$ cat src/rtl/whack_sequencer.sv
// Game-flow controller for whack-a-mole: countdown, timed play window with
// mole spawning/aging, hit scoring, and a game-over hold.
module whack_sequencer #(
   parameter int COUNTDOWN_S = 5,
   parameter int PLAY_S      = 30,
   parameter int MOLE_TICKS  = 2,
   parameter int MAX_SCORE   = 9999
) (
   input  logic        clk_i,
   input  logic        reset_i,
   input  logic        tick_i,
   input  logic        start_i,
   input  logic [2:0]  rnd_i,
   input  logic [4:0]  whack_i,
   output logic [4:0]  led,
   output logic [15:0] score,
   output logic [7:0]  count_o,
   output logic [1:0]  state_o,
   output logic        playing_o
);

   typedef enum logic [1:0] {
      IDLE      = 2'b00,
      COUNTDOWN = 2'b01,
      PLAY      = 2'b10,
      OVER      = 2'b11
   } state_t;

   localparam logic [7:0]  CD_LOAD   = 8'(COUNTDOWN_S);
   localparam logic [7:0]  PLAY_LOAD = 8'(PLAY_S);
   localparam logic [7:0]  MOLE_LIFE = 8'(MOLE_TICKS);
   localparam logic [15:0] SCORE_CAP = 16'(MAX_SCORE);

   state_t      state_q;
   logic [4:0]  led_q;
   logic [15:0] score_q;
   logic [7:0]  count_q;
   logic        playing_q;
   logic [2:0]  prevIdx_q;
   logic [7:0]  moleAge_q;

   logic        startPrev_q;
   logic        startRise_q;
   logic [4:0]  whackPrev_q;
   logic [4:0]  whackRise_q;

   logic [2:0]  foldIdx;
   logic [2:0]  spawnIdx;
   logic [4:0]  spawnLed;
   logic        hitNow;
   logic        finalTick;
   logic        moleExpired;

   // Button rises are registered, so a press takes one edge to be seen and
   // a second edge to act on the game state.
   always_ff @(posedge clk_i) begin
      if (reset_i) begin
         startPrev_q <= 1'b0;
         startRise_q <= 1'b0;
         whackPrev_q <= '0;
         whackRise_q <= '0;
      end else begin
         startPrev_q <= start_i;
         startRise_q <= start_i & ~startPrev_q;
         whackPrev_q <= whack_i;
         whackRise_q <= whack_i & ~whackPrev_q;
      end
   end

   // Fold the 3-bit random value onto five moles and never repeat the last one.
   always_comb begin
      foldIdx  = (rnd_i < 3'd5) ? rnd_i : rnd_i - 3'd5;
      spawnIdx = foldIdx;
      if (foldIdx == prevIdx_q) begin
         spawnIdx = (foldIdx == 3'd4) ? 3'd0 : foldIdx + 3'd1;
      end
      spawnLed    = 5'b00001 << spawnIdx;
      hitNow      = |(whackRise_q & led_q);
      finalTick   = tick_i && (count_q == 8'd1);
      moleExpired = (moleAge_q + 8'd1) >= MOLE_LIFE;
   end

   always_ff @(posedge clk_i) begin
      if (reset_i) begin
         state_q   <= IDLE;
         led_q     <= '0;
         score_q   <= '0;
         count_q   <= '0;
         playing_q <= 1'b0;
         prevIdx_q <= '0;
         moleAge_q <= '0;
      end else begin
         case (state_q)
            IDLE, OVER: begin
               if (startRise_q) begin
                  state_q <= COUNTDOWN;
                  count_q <= CD_LOAD;
                  score_q <= '0;
               end
            end
            COUNTDOWN: begin
               if (tick_i) begin
                  if (count_q == 8'd1) begin
                     state_q   <= PLAY;
                     count_q   <= PLAY_LOAD;
                     playing_q <= 1'b1;
                     led_q     <= spawnLed;
                     prevIdx_q <= spawnIdx;
                     moleAge_q <= '0;
                  end else begin
                     count_q <= count_q - 8'd1;
                  end
               end
            end
            PLAY: begin
               // The closing tick wins over any hit or aging in the same cycle.
               if (finalTick) begin
                  state_q   <= OVER;
                  led_q     <= '0;
                  count_q   <= '0;
                  playing_q <= 1'b0;
               end else begin
                  if (tick_i) begin
                     count_q <= count_q - 8'd1;
                  end
                  if (hitNow) begin
                     if (score_q < SCORE_CAP) begin
                        score_q <= score_q + 16'd1;
                     end
                     if (tick_i) begin
                        led_q     <= spawnLed;
                        prevIdx_q <= spawnIdx;
                        moleAge_q <= '0;
                     end else begin
                        led_q <= '0;
                     end
                  end else if (tick_i) begin
                     if ((led_q == 5'd0) || moleExpired) begin
                        led_q     <= spawnLed;
                        prevIdx_q <= spawnIdx;
                        moleAge_q <= '0;
                     end else begin
                        moleAge_q <= moleAge_q + 8'd1;
                     end
                  end
               end
            end
            default: state_q <= IDLE;
         endcase
      end
   end

   assign led       = led_q;
   assign score     = score_q;
   assign count_o   = count_q;
   assign state_o   = state_q;
   assign playing_o = playing_q;

endmodule

$ cat config.mk
export PLATFORM = asap7
export DESIGN_NAME = whack_sequencer
export DESIGN_NICKNAME = d
export VERILOG_FILES = /design/src/rtl/whack_sequencer.sv
export SDC_FILE = /design/constraint.sdc
export NUM_CORES = 1
export LEC_CHECK = 0
export BUFFER_PORTS_ARGS = -buffer_cell BUFx2_ASAP7_75t_R
export CAP_MARGIN = 20
export CORE_MARGIN = 1
export CORE_UTILIZATION = 55
export CORNER = TC
export CTS_CLUSTER_DIAMETER = 30
export DETAILED_ROUTE_END_ITERATION = 8
export PLACE_DENSITY = 0.84
export REMOVE_ABC_BUFFERS = 1
export SLEW_MARGIN = 20
export SYNTH_ARGS = -nofsm -noshare
export SYNTH_HDL_FRONTEND = slang
export SYNTH_SLANG_ARGS = --single-unit
$ cat constraint.sdc
# times in ps, capacitances in fF
create_clock -name clk_i -period 550 [get_ports clk_i]
set_clock_uncertainty 10 [all_clocks]
set_input_delay 110 -clock clk_i [delete_from_list [all_inputs] [get_ports clk_i]]
set_output_delay 110 -clock clk_i [all_outputs]
set_load 2 [all_outputs]
* Yosys cells after proc, flatten, opt, wreduce, memory -nomap -nowiden
Index checks and enable logic that the tools add are counted.
Word-level totals: bits of input ports 12, logic and storage cells 105, bits in read-only memories 0, memory bits (writable) 0, flip-flop bits (word level) 55, memories kept 0, bits in latches 0
Operators by class: add/subtract/negate cells 5, div/mod/pow operators 0, bitwise operators 5, magnitude comparators 3, reduce and logical (&&, ||, !) cells 15, equality and inequality tests 18, muxes and demuxes 47, shift operators 1, multiply operators 0
Operators with widths (number):
- $mux 8 | 12
- $mux 16 | 4
- $mux 5 | 7
- $pmux 16 s2 | 1
- $mux 3 | 10
- $pmux 8 s3 | 1
- $add 16x1->16 const B | 1
- $lt 16x14->1 const B | 1
- $ne 2x2->1 const B | 8
- $pmux 8 s2 | 1
- $reduce_and 5->1 | 3
- $and 5x5->5 | 2
- $pmux 5 s2 | 1
- $add 8x1->8 const B | 1
- $eq 8x1->1 const B | 1
- $ge 8x2->1 const B | 1
- $mux 2 | 4
- $ne 4x4->1 const B | 2
- $reduce_and 4->1 | 2
- $sub 8x1->8 const B | 1
- $ne 3x3->1 const B | 2
- $pmux 2 s3 | 1
- $pmux 3 s2 | 1
- $reduce_and 6->1 | 1
- 21 further kinds | 25

* Depth between registers and ports, before layout
depth after elaboration 11, gate-level depth with buffers 9

* Worst setup path before layout
Ideal clock, no wire load.
path type register to register, from register score_q[0], in the netlist score[0], to register score_q[15], in the netlist score[15], stages on the path, launching flop included 7, arrival time 289.5 ps, data required time 522.7 ps, clock period less this slack 316.8 ps, setup slack 233.2 ps, buffers on the path 0, cell sequence DFFHQNx1 -> OR4x1 -> OR3x1 -> OR4x1 -> OR4x2 -> OAI21x1 -> AND2x2
Between the ends: longest elaborated chain between the ends 5, elaborated cells on any way between the ends 8, classes of those cells add/sub: 1; order compare: 1; eq/ne: 1; mux: 4; reduce/logical: 1
Ends and longest elaborated chain:
- start: declaration | RTL line 36 | logic [15:0] score_q;
- start signal: assignment | RTL line 128 | score_q <= score_q + 16'd1;
- $add 16x1->16 | RTL line 128
- $mux 16 | RTL line 127 | if (score_q < SCORE_CAP) begin
- $mux 16 | RTL line 126 | if (hitNow) begin
- $mux 16 | RTL line 117 | if (finalTick) begin
- $pmux 16 s2 | RTL line 93 | case (state_q)
Parallel ways exist; a longest one is shown, timed or not. The select of a mux whose other input is x is not followed. A chain may end at the register's enable or synchronous reset.

* Worst setup path after layout
Ends and elaborated chain as after synthesis.

==> flow_summary.yaml <==
floorplan:
  die_h_um: 10.1
  core_um2: 62.6
  dieWidth_um: 10.1
  initial_core_util_pct: 57.2
  rows: 29
  die_area_um2: 101
  io_pins: 44
global_route:
  grt_pass1_wl_um: 1010
  grt_overflow: 0
  grt_max_degree: 28
  grt_pass1_vias: 2453
  grtUsageTotal_pct: 7.46
cells_and_area:
  area_growth_pct: 13.4
  drive_above_1_share_pct: 34.6
  multiInputGateArea_um2: 18.8
  n_fill_cell: 356
  n_antenna_cell: 0
  final_nets: 332
  fin_cells: 379
  seq_area_um2: 14.0
  finalCoreUtilization_pct: 64.8
clock_tree:
  clkSinkCount: 48
  clockBufferDepth: 2
  htreeDepth: 2
  cts_tree: "done"
  cts_resized: 0
  clk_pin_slew_worst_paths_ps: 45
  clock_latency_ps: 57
  postCtsHoldBufs: 0
  numCtsBuffers: 5
  post-cts-setup-buffer-count: 0
  cts_root_buf: "BUFx2"
power:
  intPower_uw: 156
  power.share.clock_pct: 33.1
  switching_share_pct: 25.3
  power.switching_uw: 52.9
  pwr-share-comb_pct: 14.6
  p_leak_uw: 0.0380
  sequentialPowerShare_pct: 52.4
  power_density_nw_per_um2: 5160
  irDropWorstVdd_v: 0.00166
synthesis:
  synth_cells: 282
  yosysSeqAreaShare_pct: 39.1
  synth_flop_cell: "DFFHQNx1"
  synth_warnings: 1
  synth_top_area_share_pct: 39.1
  yosys-top-cells-count: "DFFHQNx1 (48), INVx1 (41), AND2x2 (25), AND3x1 (18), NAND2x1 (16)"
  synth_area_per_cell_um2: 0.127
  netlist.top_cell.by_area: "DFFHQNx1"
  yosys-top-cells-area: "DFFHQNx1 (39%), AND2x2 (6.1%), INVx1 (5.0%)"
  async_flop_share_pct: 0
  synth_cell_type_count: 36
  syn-cell-area_um2: 35.8
  ys_seq_elements: 48
  yosysMostFrequentCell: "DFFHQNx1"
route:
  wl_per_cell_um: 1.58
  vias: 2540
  routed_wl_um: 598
  postRouteAntennaNets: 0
  drc_errors: 0
  firstDrtPassIters: 3
  drtIter0Drc: 51
  routed_via_density: 6.70
setup_path:
  path_class: "reg2reg"
  cp.arrival_ps: 378
  end_kind: "register"
  crit_required_ps: 586
  worstPathMaxFanout: 7
  rrSetupSlack_ps: 208
  crit_path_end: "score[15]$_SDFFE_PP0P_"
  critPathLaunchType: "register"
  r2r_end: "score[15]$_SDFFE_PP0P_"
  worstSetupStartpoint: "score[0]$_SDFFE_PP0P_"
  r2r-start: "score[0]$_SDFFE_PP0P_"
  reg2reg_depth: 6
sta:
  max_slew_margin_pct: 47.3
  fin_crit_sh_pct: 62.2
  worst_hold_slack_ps: 38.0
  fin_crit_ps: 342
  setup_tns_ps: 0
  setup_viol: 0
  worst_pin_slew_ps: 169
  slew_viol_final: 0
  fmax_mhz: 2920
  setup_ws_ps: 208
  finalHoldViolCount: 0
  rsz0062_at_grt: "no"
outcome:
  run_status: "finished clean"
place:
  dp.cells: 371
  io_buffer_count: 43
  place_hpwl_um: 455
  place_ws_ps: 193
  routabilityCongestion: 0.573
worst_hold_path:
  min_delay_path_depth: 1
  hp-class: "reg2reg"
run:
  max_cap_violations: 0
power groups by stage:
stage	combinational, uW	sequential (uW)	clock [uW]
6_report	30.5	110	69.2
5_1_grt	32.0	110	72.5
4_1_cts	30.4	110	70.3
3_5_place_dp	30.3	114	0
3_3_place_gp	29.9	114	0
2_1_floorplan	23.7	114	0
layer usage:
metal  routed length, um  part of all wire [%]  global-route usage [%]  vias up
M7                     0                     0                       0        -
M6                     0                     0                       0        0
M5                    19                   3.2                    2.07        0
M4                    50                   8.4                    2.72       28
M3                   299                    50                    15.3      130
M2                   229                    38                    16.1     1329
M1                     -                     -                       -     1053
metrics by stage:
| stage | power, uW | area, um2 |
|---|---|---|
| floorplan | 138 | 34.7 |
| global placement | 144 | 39.5 |
| global route | 214 | 40.6 |
| detailed placement | 145 | 39.5 |
| finish | 209 | 40.6 |
| CTS | 210 | 40.6 |
worst max-delay path: stages, from the launching register on:
cell      delay [ps]
DFFHQNx1          82
OR4x1             59
OR3x1             42
OR4x1             50
OR4x2             52
OAI21x1           14
AND2x2            22
placed cells by master, fill, tap and decap left out, types with 5 or more instances in the layout:
| cell | n |
|---|---|
| AND2x2 | 25 |
| AND3x1 | 18 |
| AND4x1 | 5 |
| AO21x1 | 12 |
| AO32x1 | 7 |
| AOI21x1 | 11 |
| BUFx2 | 48 |
| DFFHQNx1 | 48 |
| INVx1 | 41 |
| NAND2x1 | 16 |
| NOR2x1 | 6 |
| OA211x2 | 5 |
| OA21x2 | 13 |
| OAI21x1 | 11 |
| OR3x1 | 14 |
flip-flops by register name, indices dropped and copies added (netlist names):
name         flops
startRise_q      1
score           16
playing_o        1
whackPrev_q      5
led              5
startPrev_q      1
moleAge_q        1
state_o          2
whackRise_q      5
count_o          8
prevIdx_q        3
cell families after synthesis:
kind of cell	share of synthesized area, %
and+or+nand+nor	25.6
AOI/OAI and AO/OA	24.8
xor gates and xnor gates	2.24
DFF	39.1
buffers and inverters	8.31
area by class of cell:
| cell class | count | area share [%] |
|---|---|---|
| Tap cell | 58 | 4.17 |
| Timing Repair Buffer | 43 | 7.73 |
| Inverter | 42 | 4.57 |
| Sequential cell | 48 | 34.5 |
| Clock buffer | 7 | 2.48 |
| Multi-Input combinational cell | 180 | 46.4 |
| Clock inverter | 1 | 0.180 |
how the worst min path moves through the flow:
stage	from	end	slack, ps
after detailed placement	whackPrev_q[2]$_SDFF_PP0_	whackRise_q[2]$_SDFF_PP0_	40
final	whackPrev_q[1]$_SDFF_PP0_	whackRise_q[1]$_SDFF_PP0_	38
after floorplan	startPrev_q$_SDFF_PP0_	startRise_q$_SDFF_PP0_	38
after global placement	whackPrev_q[0]$_SDFF_PP0_	whackRise_q[0]$_SDFF_PP0_	39
after global routing	whackPrev_q[2]$_SDFF_PP0_	whackRise_q[2]$_SDFF_PP0_	40
after CTS	whackPrev_q[2]$_SDFF_PP0_	whackRise_q[2]$_SDFF_PP0_	38
Note: power is estimated with default switching activity, not from simulation.
